### src/rtl/phase_sequencer_pkg.sv
// Shared definitions for the phase sequencer: default sizes, FSM states and phase names.
package phase_sequencer_pkg;

  localparam int NPHASE_DEF = 5;
  localparam int CNT_W_DEF  = 16;

  typedef enum logic [1:0] {
    ST_IDLE = 2'd0,
    ST_RUN  = 2'd1,
    ST_HALT = 2'd2
  } state_e;

  localparam int P_IF  = 0;
  localparam int P_RD  = 1;
  localparam int P_EX  = 2;
  localparam int P_MEM = 3;
  localparam int P_WB  = 4;

endpackage

### src/rtl/phase_sequencer_if.sv
// Control/status bundle between the board/ctl side (master) and the sequencer (slave).
interface phase_sequencer_if
  import phase_sequencer_pkg::*;
#(
  parameter int NPHASE = NPHASE_DEF,
  parameter int CNT_W  = CNT_W_DEF
);

  logic              exec;
  logic              step_mode;
  logic              halt;
  logic              stall;
  logic [NPHASE-1:0] skip_mask;
  logic [NPHASE-1:0] p;
  logic              running;
  logic              halted;
  logic              inst_done;
  logic [CNT_W-1:0]  inst_cnt;

  modport master (
    output exec, step_mode, halt, stall, skip_mask,
    input  p, running, halted, inst_done, inst_cnt
  );

  modport slave (
    input  exec, step_mode, halt, stall, skip_mask,
    output p, running, halted, inst_done, inst_cnt
  );

endinterface

### src/rtl/phase_sequencer_sync_edge.sv
// Two-flop synchroniser for an asynchronous level plus a rising-edge pulse.
module sync_edge (
  input  logic clk,
  input  logic rst_n,
  input  logic i_async,
  output logic o_rise
);

  logic r_meta;
  logic r_sync;
  logic r_prev;

  // Shift the raw level through two synchroniser stages and keep one stage of history.
  always_ff @(posedge clk or negedge rst_n) begin
    if (!rst_n) begin
      r_meta <= 1'b0;
      r_sync <= 1'b0;
      r_prev <= 1'b0;
    end else begin
      r_meta <= i_async;
      r_sync <= r_meta;
      r_prev <= r_sync;
    end
  end

  assign o_rise = r_sync & ~r_prev;

endmodule

### src/rtl/phase_sequencer.sv
// One-hot phase-enable generator with run/pause, single-step, phase skip,
// stall hold, sticky halt and a retired-instruction counter.
module phase_sequencer
  import phase_sequencer_pkg::*;
#(
  parameter int NPHASE = NPHASE_DEF,
  parameter int CNT_W  = CNT_W_DEF
) (
  input logic               clk,
  input logic               rst_n,
  phase_sequencer_if.slave  bus
);

  localparam logic [NPHASE-1:0] FETCH_ONE_HOT = NPHASE'(1);

  state_e            r_state;
  state_e            w_stateNext;
  logic [NPHASE-1:0] r_p;
  logic [NPHASE-1:0] w_pNext;
  logic [NPHASE-1:0] w_searchP;
  logic              w_found;
  logic              r_stopPend;
  logic              w_stopNext;
  logic              r_instDone;
  logic              w_doneNext;
  logic [CNT_W-1:0]  r_instCnt;
  logic [CNT_W-1:0]  w_cntNext;
  logic              w_execRise;

  sync_edge u_execSync (
    .clk     (clk),
    .rst_n   (rst_n),
    .i_async (bus.exec),
    .o_rise  (w_execRise)
  );

  // Find the lowest non-skipped phase above the current one; none found means last phase.
  always_comb begin : nextPhaseSearch
    logic passed;
    passed    = 1'b0;
    w_found   = 1'b0;
    w_searchP = '0;
    for (int j = 0; j < NPHASE; j++) begin
      if (passed && !w_found && !bus.skip_mask[j]) begin
        w_found      = 1'b1;
        w_searchP[j] = 1'b1;
      end
      if (r_p[j]) begin
        passed = 1'b1;
      end
    end
  end

  // Next-state logic: start on exec, advance phases, retire and pick RUN/IDLE/HALT at boundary.
  always_comb begin
    w_stateNext = r_state;
    w_pNext     = r_p;
    w_stopNext  = r_stopPend;
    w_doneNext  = 1'b0;
    w_cntNext   = r_instCnt;
    case (r_state)
      ST_IDLE: begin
        if (w_execRise) begin
          w_stateNext = ST_RUN;
          w_pNext     = FETCH_ONE_HOT;
        end
      end
      ST_RUN: begin
        if (w_execRise) begin
          w_stopNext = 1'b1;
        end
        if (!bus.stall) begin
          if (w_found) begin
            w_pNext = w_searchP;
          end else begin
            w_doneNext = 1'b1;
            w_cntNext  = r_instCnt + CNT_W'(1);
            if (bus.halt) begin
              w_stateNext = ST_HALT;
              w_pNext     = '0;
              w_stopNext  = 1'b0;
            end else if (r_stopPend || bus.step_mode) begin
              w_stateNext = ST_IDLE;
              w_pNext     = '0;
              w_stopNext  = 1'b0;
            end else begin
              w_pNext = FETCH_ONE_HOT;
            end
          end
        end
      end
      ST_HALT: begin
        w_pNext = '0;
      end
      default: begin
        w_stateNext = ST_IDLE;
        w_pNext     = '0;
        w_stopNext  = 1'b0;
      end
    endcase
  end

  // State, phase vector, stop request, retire pulse and counter registers.
  always_ff @(posedge clk or negedge rst_n) begin
    if (!rst_n) begin
      r_state    <= ST_IDLE;
      r_p        <= '0;
      r_stopPend <= 1'b0;
      r_instDone <= 1'b0;
      r_instCnt  <= '0;
    end else begin
      r_state    <= w_stateNext;
      r_p        <= w_pNext;
      r_stopPend <= w_stopNext;
      r_instDone <= w_doneNext;
      r_instCnt  <= w_cntNext;
    end
  end

  assign bus.p         = r_p;
  assign bus.running   = (r_state == ST_RUN);
  assign bus.halted    = (r_state == ST_HALT);
  assign bus.inst_done = r_instDone;
  assign bus.inst_cnt  = r_instCnt;

endmodule

### src/flat_wrapper.sv
// flat-port wrapper written by rule: the top's interface ports become plain ports
module phase_sequencer_flat import phase_sequencer_pkg::*;
#(
  parameter int NPHASE = NPHASE_DEF,
  parameter int CNT_W  = CNT_W_DEF
)
  (clk, rst_n, bus_exec, bus_step_mode, bus_halt, bus_stall, bus_skip_mask, bus_p, bus_running, bus_halted, bus_inst_done, bus_inst_cnt);
  phase_sequencer_if #(.NPHASE(NPHASE), .CNT_W(CNT_W)) bus_i ();
  input logic clk;
  input logic rst_n;
  input wire logic [$bits(bus_i.exec)-1:0] bus_exec;
  input wire logic [$bits(bus_i.step_mode)-1:0] bus_step_mode;
  input wire logic [$bits(bus_i.halt)-1:0] bus_halt;
  input wire logic [$bits(bus_i.stall)-1:0] bus_stall;
  input wire logic [$bits(bus_i.skip_mask)-1:0] bus_skip_mask;
  output wire logic [$bits(bus_i.p)-1:0] bus_p;
  output wire logic [$bits(bus_i.running)-1:0] bus_running;
  output wire logic [$bits(bus_i.halted)-1:0] bus_halted;
  output wire logic [$bits(bus_i.inst_done)-1:0] bus_inst_done;
  output wire logic [$bits(bus_i.inst_cnt)-1:0] bus_inst_cnt;
  assign bus_i.exec = bus_exec;
  assign bus_i.step_mode = bus_step_mode;
  assign bus_i.halt = bus_halt;
  assign bus_i.stall = bus_stall;
  assign bus_i.skip_mask = bus_skip_mask;
  assign bus_p = bus_i.p;
  assign bus_running = bus_i.running;
  assign bus_halted = bus_i.halted;
  assign bus_inst_done = bus_i.inst_done;
  assign bus_inst_cnt = bus_i.inst_cnt;
  phase_sequencer #(.NPHASE(NPHASE), .CNT_W(CNT_W)) u_core (.clk(clk), .rst_n(rst_n), .bus(bus_i));
endmodule
### config.mk
export PLATFORM = asap7
export DESIGN_NAME = phase_sequencer_flat
export DESIGN_NICKNAME = d
export VERILOG_FILES = /design/src/rtl/phase_sequencer_pkg.sv /design/src/rtl/phase_sequencer_if.sv /design/src/rtl/phase_sequencer_sync_edge.sv /design/src/rtl/phase_sequencer.sv /design/src/flat_wrapper.sv
export SDC_FILE = /design/constraint.sdc
export NUM_CORES = 1
export LEC_CHECK = 0
export BUFFER_PORTS_ARGS = -buffer_cell BUFx4_ASAP7_75t_R
export CELL_PAD_IN_SITES_DETAIL_PLACEMENT = 0
export CELL_PAD_IN_SITES_GLOBAL_PLACEMENT = 1
export CORE_ASPECT_RATIO = 2
export CORE_UTILIZATION = 47
export CORNER = BC
export DETAILED_ROUTE_END_ITERATION = 8
export PLACE_DENSITY = 0.95
export SLEW_MARGIN = 20
export SYNTH_ARGS = -nofsm -noshare
export SYNTH_HDL_FRONTEND = slang
export SYNTH_HIERARCHICAL = 1
export SYNTH_MINIMUM_KEEP_SIZE = 0
export SYNTH_SLANG_ARGS = --single-unit
### constraint.sdc
# times in ps, capacitances in fF
create_clock -name clk -period 430 [get_ports clk]
set_input_delay 43 -clock clk [delete_from_list [all_inputs] [get_ports clk]]
set_output_delay 43 -clock clk [all_outputs]
set_load 0.5 [all_outputs]
==> results.cfg, run 1 <==
[worst_setup_path]
crit_path_start_kind = flip-flop
cpLargestDelayFamily = simple AND/OR/NAND/NOR gates
reg2reg_setup_slack_ps = 184
slowest_stage = DFFASRHQNx1
crit_chain = AND4x2 > OAI22x1 > OR4x1 > OR5x1 > XNOR2x2
path_class = reg2reg
arrival_ps = 274
cpPeakStageDelay_ps = 62
cp_max_fo = 11
required_ps = 458
end_kind = flip-flop
cp_num_buf_inv = 0

[clocking]
ctsHoldBuffers = 0
clkTransAtPathRegs_ps = 32
worstSkewPairLatency_ps = 37
cts_setup_buffers = 0
cts_inserted_buffers = 3
h-tree-depth = 1
cts_tree = built
root_buffer = BUFx2
clkSinkCount = 28
clk_path_buf_depth = 2
cts-resized-gates = 0

[detailed_routing]
first_pass_iters = 2
ant_nets = 0
vias_per_cell = 5.298
num_vias = 1404
wirelength_um = 376
drc = 0
avgRoutedWirePerCell_um = 1.419
drt_iter0_markers = 13

[place]
io_buffers = 33
numPlacedInstances = 262
gp_congestion = 0.5623
hpwl_um = 306.2
post-place-ws_ps = 188.0

[die]
core_area_um2 = 42.63
die_h_um = 11.43
die_w_um = 6.714
rows = 34
die_area_um2 = 76.73
io_pins = 35
initial_core_util_pct = 49.01

[pwr]
power_density_nw_per_um2 = 12150
p_leak_nw = 13.85
ir_drop_mv = 4.443

[timing]
slew-limit-headroom_pct = 77.72
worst_clock_skew_ps = 3.209
tightest_slew_ps = 71.28
setup_ws_ps = 183.9
fin_crit_ps = 246.1
finalSetupTns_ps = 0
fin_crit_sh_pct = 57.22
final_hold_viol_count = 0
rsz0062_at_grt = no
fmax_mhz = 4064
slew_violations = 0
setup_viol = 0

[final_layout]
area_growth_pct = 30.36
drive_above_1_share_pct = 35.53
layout.nets = 210
n_antenna_cell = 0
fillers = 234
finalNonFillerCells = 265
final_common_cell = BUFx4
final_cell_mix = BUFx4, INVx1, DFFASRHQNx1, TIEHIx1, XNOR2x2

[logic_synthesis]
ys_warn_count = 34
syn_avg_cell_area_um2 = 0.1514
syn-cell-area_um2 = 20.89
synthesis.instances = 138
yosys.cell_types.count = 28
yosysTopAreaCellShare_pct = 50.80
yosys.area.top_type = DFFASRHQNx1
synth_seq_area_share_pct = 50.80
synth.top_cells.by_area = DFFASRHQNx1, XNOR2x2, INVx1
ys_ff_latch = 28

[global_route]
track_usage_pct = 6.266
grt_pass1_wl_um = 634
grt_max_degree = 29
grt_overflow = 0
grt_pass1_vias = 1477

[min_path]
hold_path.class = in2reg

[flow_run]
max-cap-violations = 0

[run_status]
outcome = complete, no violations
## worst register-to-register path, delay by kind of cell, from the launching register on
kind             cells  stage delay (ps)
AO/OA/AOI/OAI        1               19
XOR/XNOR             1               22
AND/OR/NAND/NOR      3              134
flip-flops           1               62
## metrics by stage
stage / util, % / hold slack [ps] / power, mW / area [µm²]
floorplan: - / 26.10 / 0.2491 / 22.03
global placement: 63.37 / 31.53 / 0.2934 / 27.02
detailed placement: 63.37 / 31.60 / 0.2965 / 27.02
CTS: 63.89 / 5.907 / 0.3316 / 27.24
global route: 63.89 / 3.420 / 0.3428 / 27.24
finish: 63.89 / 5.965 / 0.3308 / 27.24
## metal layers
metal	vias to the layer above	global-route usage [%]	wire, µm
M7	-	0	0
M6	0	0	0
M5	0	2.095	12
M4	18	1.876	26
M3	70	14.85	220
M2	789	11.03	117
M1	527	-	-
## synthesized netlist by cell type, drive strengths merged
cell type,number
AND2,6
AND3,2
AND4,1
AO21,4
AO32,3
AOI21,1
BUF,3
DFFASRHQN,28
INV,31
NAND2,2
NOR2,5
OA21,6
OA211,2
OAI21,4
OAI22,1
OR2,3
OR3,10
OR4,6
OR5,3
TIEHI,2
XNOR2,15
## sequential cells by signal (all words and copies together) (netlist names)
signal	cells
u_core/u_execSync/r_sync	1
u_core/bus.inst_done	1
u_core/bus.inst_cnt	16
u_core/r_state	2
u_core/u_execSync/r_meta	1
u_core/bus.p	5
u_core/r_stopPend	1
u_core/u_execSync/r_prev	1
## worst paths after layout
| kind | from | end | cells after the start |
|---|---|---|---|
| max | u_core/bus.p[2] | u_core/bus.inst_cnt[14] | 5 |
| min | bus_exec | u_core/u_execSync/r_meta | 1 |
| max reg2reg | u_core/bus.p[2] | u_core/bus.inst_cnt[14] | 5 |
| min reg2reg | u_core/u_execSync/r_meta | u_core/u_execSync/r_sync | 1 |
| max in group asynchronous | rst_n | u_core/bus.inst_cnt[6] | 1 |
| min in group asynchronous | rst_n | u_core/bus.inst_done | 1 |
## kinds of logic after synthesis
logic type | Yosys count | synth area share (%)
AND/OR/NAND/NOR | 38 | 17.73
buffers and inverters | 34 | 8.374
flip-flops | 28 | 50.80
AO/OA/AOI/OAI | 21 | 10.89
XOR/XNOR | 15 | 11.79
other | 2 | 0.4187
## cell type report
| type | instances | area [µm²] | share of cell area, % |
|---|---|---|---|
| inverter | 31 | 1.385 | 5.086 |
| clock buffer | 3 | 0.2187 | 0.8030 |
| timing repair buffer | 33 | 3.368 | 12.37 |
| sequential | 28 | 10.61 | 38.97 |
| multi-input combinational | 74 | 8.442 | 31.00 |
| tie | 28 | 1.225 | 4.497 |
| tap | 68 | 1.983 | 7.281 |
## report_power, final
part | switching [mW] | internal [mW] | leakage, nW
clock | 0.0272 | 0.00964 | 0.130
combinational | 0.0645 | 0.0938 | 10.6
sequential | 0.0260 | 0.110 | 3.11
Power figures use the tool's default switching activity.
==> run 2: changes to the inputs <==
--- a/config.mk
+++ b/config.mk
@@ -5,14 +5,15 @@
 export SDC_FILE = /design/constraint.sdc
 export NUM_CORES = 1
 export LEC_CHECK = 0
+export ABC_AREA = 1
 export BUFFER_PORTS_ARGS = -buffer_cell BUFx4_ASAP7_75t_R
 export CELL_PAD_IN_SITES_DETAIL_PLACEMENT = 0
 export CELL_PAD_IN_SITES_GLOBAL_PLACEMENT = 1
 export CORE_ASPECT_RATIO = 2
-export CORE_UTILIZATION = 47
+export CORE_UTILIZATION = 44
 export CORNER = BC
 export DETAILED_ROUTE_END_ITERATION = 8
-export PLACE_DENSITY = 0.95
+export PLACE_DENSITY = 0.9
 export SLEW_MARGIN = 20
 export SYNTH_ARGS = -nofsm -noshare
 export SYNTH_HDL_FRONTEND = slang
==> constraint.sdc (replaced) <==
# times in ps, capacitances in fF
create_clock -name clk -period 240 [get_ports clk]
set_input_delay 24 -clock clk [delete_from_list [all_inputs] [get_ports clk]]
set_output_delay 24 -clock clk [all_outputs]
set_load 0.5 [all_outputs]
==> results.cfg, run 2 <==
[run_status]
outcome = complete, no violations

[logic_synthesis]
yosysTopAreaCellShare_pct = 45.05
synthFlopType = DFFASRHQNx1
syn_avg_cell_area_um2 = 0.1428
synthTopCellsByCount = INVx1, DFFASRHQNx1, NOR2x1
synth_seq_area_share_pct = 45.05
syn-cell-area_um2 = 23.56
ys_ff_latch = 28
yosysMostFrequentCell = INVx1
synthesis.instances = 165
ys_warn_count = 34
yosys.area.top_type = DFFASRHQNx1
synth.top_cells.by_area = DFFASRHQNx1, INVx1, NOR2x1
yosys.cell_types.count = 27
async_flop_share_pct = 100.0

[pwr]
ir_drop_mv = 10.80
seqPwrFrac_pct = 39.0
p_sw_share_pct = 40.85
p_leak_nw = 14.93
p_int_mw = 0.3883
power_density_nw_per_um2 = 21470
clockPowerShare_pct = 10.2
p_comb_share_pct = 50.8
power.switching_mw = 0.2682

[clocking]
clkTransAtPathRegs_ps = 34
clk_path_buf_depth = 2
cts_tree = built
h-tree-depth = 1
clkSinkCount = 28
root_buffer = BUFx2
cts-resized-gates = 0
cts_setup_buffers = 0
cts_inserted_buffers = 3
worstSkewPairLatency_ps = 37

[worst_setup_path]
reg2reg_setup_slack_ps = 23
crit_path_start_kind = flip-flop
cp_num_buf_inv = 1
crit_chain = NAND2x2 > NOR2x1 > AOI21x1 > NOR3x2 > BUFx3 > AND3x1 > NOR2x2
path_class = reg2reg
cpPeakStageDelay_ps = 67
end_kind = flip-flop
cpLargestDelayFamily = simple AND/OR/NAND/NOR gates
arrival_ps = 242
cp_max_fo = 12
required_ps = 265
slowest_stage = DFFASRHQNx1

[detailed_routing]
num_vias = 1476
vias_per_cell = 4.824
first_pass_iters = 2
drc = 0
wirelength_um = 360
avgRoutedWirePerCell_um = 1.176
ant_nets = 0
drt_iter0_markers = 5

[place]
gp_congestion = 0.5196
hpwl_um = 296.4
io_buffers = 33

[global_route]
grt_overflow = 0
grt_pass1_wl_um = 634
use_m2_pct = 11.76
grt_max_degree = 29
track_usage_pct = 5.427
grt_pass1_vias = 1511
grt_most_used_layer = M2
grt_use_m3_pct = 11.44
use_m4_pct = 1.723

[die]
io_pins = 35
core_area_um2 = 52.63
die_h_um = 12.35
die_w_um = 7.174
die_area_um2 = 88.58
rows = 38
initial_core_util_pct = 44.76

[final_layout]
area_growth_pct = 29.83
utilization_pct = 58.12
drive_above_1_share_pct = 32.17
layout.nets = 243
fillers = 316
final_cell_mix = BUFx4, INVx1, DFFASRHQNx1, TIEHIx1, NOR2x1
n_antenna_cell = 0
largest_reg_flops = 16

[timing]
setup_viol = 0
final_hold_viol_count = 0
fin_crit_sh_pct = 90.40
slew-limit-headroom_pct = 82.58
rsz0062_at_grt = no
fin_crit_ps = 217.0
tightest_slew_ps = 55.75
worst_clock_skew_ps = 3.864
finalSetupTns_ps = 0
slew_violations = 0
fmax_mhz = 4609

[flow_run]
max-cap-violations = 0

[min_path]
hold_path.class = in2async
## run 2: cell count changes in the layout (fill, tap and decap cells not counted), moves of 6 or more
cell | before | now
XOR2x2 | 0 | 8
XNOR2x2 | 11 | 0
OR3x1 | 6 | 0
NOR2x1 | 5 | 15
NAND2x1 | 2 | 12
AOI21x1 | 1 | 11
## run 2: timing repair
action                     4_1_cts  5_1_grt
setup endpoints to repair        0        0
hold endpoints to repair        29        1
hold buffers                     3        1
## run 2: worst paths after layout
kind / from / endpoint / cells past startpoint
setup / recovery: u_core/bus.p[0] / u_core/bus.inst_cnt[8] / 7
hold / removal: rst_n / u_core/bus.inst_cnt[12] / 3
setup reg to reg: u_core/bus.p[0] / u_core/bus.inst_cnt[8] / 7
hold reg to reg: u_core/u_execSync/r_meta / u_core/u_execSync/r_sync / 1
max in group asynchronous: rst_n / u_core/u_execSync/r_sync / 3
min in group clk: bus_exec / u_core/u_execSync/r_meta / 3
## run 2: kinds of logic (layout without fill, tap and decap cells)
logic type,Yosys count,in the layout,synth area share (%)
simple gates,56,56,25.62
xor+xnor,8,8,5.446
compound gates,30,30,14.60
flops,28,28,45.05
other cells,2,28,0.3713
buf+inv,41,80,8.911
## run 2: routing by layer
metal | vias up | wire length [µm]
M1 | 609 | -
M7 | - | 0
M5 | 0 | 10
M3 | 48 | 184
M6 | 0 | 0
M4 | 11 | 24
M2 | 808 | 140
## run 2: tightest hold or removal path: stages
cell and delay (ps):
BUFx2 10, BUFx2 11, BUFx4 31
## run 2: metrics by stage
step	hold slack (ps)	area (µm²)	setup WS, ps	instances	total power, mW
after floorplan	7.097	24.70	51.66	191	0.5072
after global placement	30.26	30.08	28.63	299	0.5915
after detailed placement	30.35	30.08	26.90	299	0.5955
after CTS	1.564	30.52	22.49	305	0.6601
after global routing	10.84	30.59	14.39	306	0.6848
final	11.46	30.59	23.05	306	0.6566
## run 2: layout make-up
class	count	area, µm²	share of cell area (%)
multi-input combinational	94	10.76	35.18
sequential	28	10.61	34.70
timing repair buffer	38	3.747	12.25
tap	76	2.216	7.245
inverter	39	1.808	5.910
tie	28	1.225	4.004
clock buffer	3	0.2187	0.7150
## run 2: power by group through the flow
stage / registers (mW) / clock network [mW] / logic [mW]
4_1_cts: 0.257 / 0.0672 / 0.336
3_5_place_dp: 0.262 / 0 / 0.334
5_1_grt: 0.260 / 0.0714 / 0.353
2_1_floorplan: 0.250 / 0 / 0.258
6_report: 0.256 / 0.0673 / 0.333
3_3_place_gp: 0.261 / 0 / 0.331
==> run 3: changes to the inputs <==
--- a/config.mk
+++ b/config.mk
@@ -10,10 +10,11 @@
 export CELL_PAD_IN_SITES_DETAIL_PLACEMENT = 0
 export CELL_PAD_IN_SITES_GLOBAL_PLACEMENT = 1
 export CORE_ASPECT_RATIO = 2
-export CORE_UTILIZATION = 44
+export CORE_MARGIN = 1.2
+export CORE_UTILIZATION = 40
 export CORNER = BC
 export DETAILED_ROUTE_END_ITERATION = 8
-export PLACE_DENSITY = 0.9
+export PLACE_DENSITY = 0.86
 export SLEW_MARGIN = 20
 export SYNTH_ARGS = -nofsm -noshare
 export SYNTH_HDL_FRONTEND = slang
==> constraint.sdc (replaced) <==
# times in ps, capacitances in fF
create_clock -name clk -period 190 [get_ports clk]
set_input_delay 19 -clock clk [delete_from_list [all_inputs] [get_ports clk]]
set_output_delay 19 -clock clk [all_outputs]
set_load 0.5 [all_outputs]
==> results.cfg, run 3 (same netlist as run 2, synthesis figures left out) <==
[pwr]
clockPowerShare_pct = 9.5
p_int_mw = 0.5312
p_leak_nw = 16.44
seqPwrFrac_pct = 35.1
p_sw_share_pct = 39.69
ir_drop_mv = 12.78
p_total_mw = 0.8808
p_comb_share_pct = 55.4
power_density_nw_per_um2 = 27450
power.switching_mw = 0.3496

[die]
die_h_um = 13.25
initial_core_util_pct = 41.85
core_area_um2 = 56.29
io_pins = 35
die_w_um = 7.826
rows = 39
die_area_um2 = 103.7

[timing]
fin_crit_sh_pct = 99.58
setup_ws_ps = 0.7922
worst_clock_skew_ps = 3.066
fmax_mhz = 5285
finalSetupTns_ps = 0
slew_violations = 0
setup_viol = 0
rsz0062_at_grt = yes
tightest_slew_ps = 65.89
fin_crit_ps = 189.2
slew-limit-headroom_pct = 79.41
final_hold_viol_count = 0

[final_layout]
multi_input_area_um2 = 10.83
n_antenna_cell = 0
design_area_um2 = 32.09
finalNonFillerCells = 322
layout.nets = 257
fillers = 356
regArea_um2 = 10.61
largest_reg_flops = 16
final_cell_mix = BUFx4, INVx1, DFFASRHQNx1, TIEHIx1, NOR2x1
drive_above_1_share_pct = 36.89
area_growth_pct = 36.20

[worst_setup_path]
reg2reg_setup_slack_ps = 0.8
r2r-start = u_core/bus.p[1]
worst-r2r-cell-count = 7
required_ps = 215
end_kind = flip-flop
cpPeakStageDelay_ps = 57
crit_path_start_kind = flip-flop
path_class = reg2reg
critPathLaunch = u_core/bus.p[1]
cp_max_fo = 6
crit_chain = NAND2x2 > NOR2x1 > AOI21x1 > NOR3x2 > BUFx6f > AND3x1 > NOR2x2
slowest_stage = DFFASRHQNx1
timing.rr.end = u_core/bus.inst_cnt[8]
arrival_ps = 214

[flow_run]
max-cap-violations = 0

[run_status]
outcome = complete, no violations

[min_path]
min_to = u_core/u_execSync/r_meta
hold_depth = 3
hold_path.class = in2reg
min_from = bus_exec

[detailed_routing]
wirelength_um = 394
drc = 0
vias_per_cell = 4.845
wl_m2_um = 128
avgRoutedWirePerCell_um = 1.224
ant_nets = 0
first_pass_iters = 2
num_vias = 1560
drt_iter0_markers = 31
m3WireLength_um = 221
dr_wl_m4_um = 24

[clocking]
h-tree-depth = 1
clk_path_buf_depth = 2
clkSinkCount = 28
root_buffer = BUFx2
cts_inserted_buffers = 3
cts_tree = built
clkTransAtPathRegs_ps = 31
worstSkewPairLatency_ps = 37

[global_route]
grt_pass1_wl_um = 678
grt_max_degree = 21
grt_overflow = 0
track_usage_pct = 4.980
grt_pass1_vias = 1600

[place]
dpl-instance-area_um2 = 30.92
post-place-ws_ps = -1.969
numPlacedInstances = 310
hpwl_um = 322.7
gp_congestion = 0.4684
io_buffers = 33
==> run 3: cell type report <==
cell class | instances | share of cell area (%)
tap | 78 | 7.088
inverter | 39 | 5.634
multi-input combinational | 94 | 33.76
tie | 28 | 3.816
sequential | 28 | 33.08
clock buffer | 3 | 0.6815
timing repair buffer | 52 | 15.95
==> run 3: power groups by stage <==
| stage | Sequential (mW) | Clock (mW) | Combinational, mW |
|---|---|---|---|
| floorplan | 0.315 | 0 | 0.325 |
| global placement | 0.323 | 0 | 0.458 |
| detailed placement | 0.323 | 0 | 0.460 |
| CTS | 0.309 | 0.0869 | 0.488 |
| global route | 0.312 | 0.0904 | 0.514 |
| finish | 0.309 | 0.0838 | 0.488 |
==> run 3: through the flow <==
stage                     hold WS [ps]  util (%)
final                            6.472     57.01
after global routing             5.013     57.01
after CTS                        5.856     56.62
after detailed placement         25.31     54.93
after global placement           25.32     54.93
after floorplan                  2.097         -
==> run 3: worst max-delay path: cells and delay by family, from the launching register on <==
| family | cells | cell delay (ps) |
|---|---|---|
| simple gates | 5 | 75 |
| flops | 1 | 57 |
| buf+inv | 1 | 20 |
| compound gates | 1 | 22 |
==> run 3: per-layer routing <==
metal | track usage [%] | part of all wire [%]
M7 | 0 | 0
M6 | 0 | 0
M5 | 2.163 | 4.6
M4 | 1.347 | 6.1
M3 | 11.27 | 56
M2 | 9.200 | 32
==> run 3: repair_timing <==
| item | in CTS | in global routing |
|---|---|---|
| hold endpoints to repair | 29 | 0 |
| hold buffers | 6 | 0 |
| setup buffers | 2 | 1 |
| pin swaps | 5 | 1 |
| endpoints found under the setup margin | 8 | 12 |
| resized for setup | 4 | 3 |
==> run 3: how the worst max path moves through the flow <==
stage / end / slack, ps / depth (start not counted)
CTS: u_core/bus.inst_cnt[6] / 0.2 / 9
global route: u_core/bus.inst_cnt[14] / -5 / 7
global placement: u_core/bus.inst_cnt[0] / -0.3 / 6
finish: u_core/bus.inst_cnt[8] / 0.8 / 7
floorplan: u_core/bus.inst_cnt[7] / 2 / 8
detailed placement: u_core/bus.inst_cnt[0] / -2 / 6
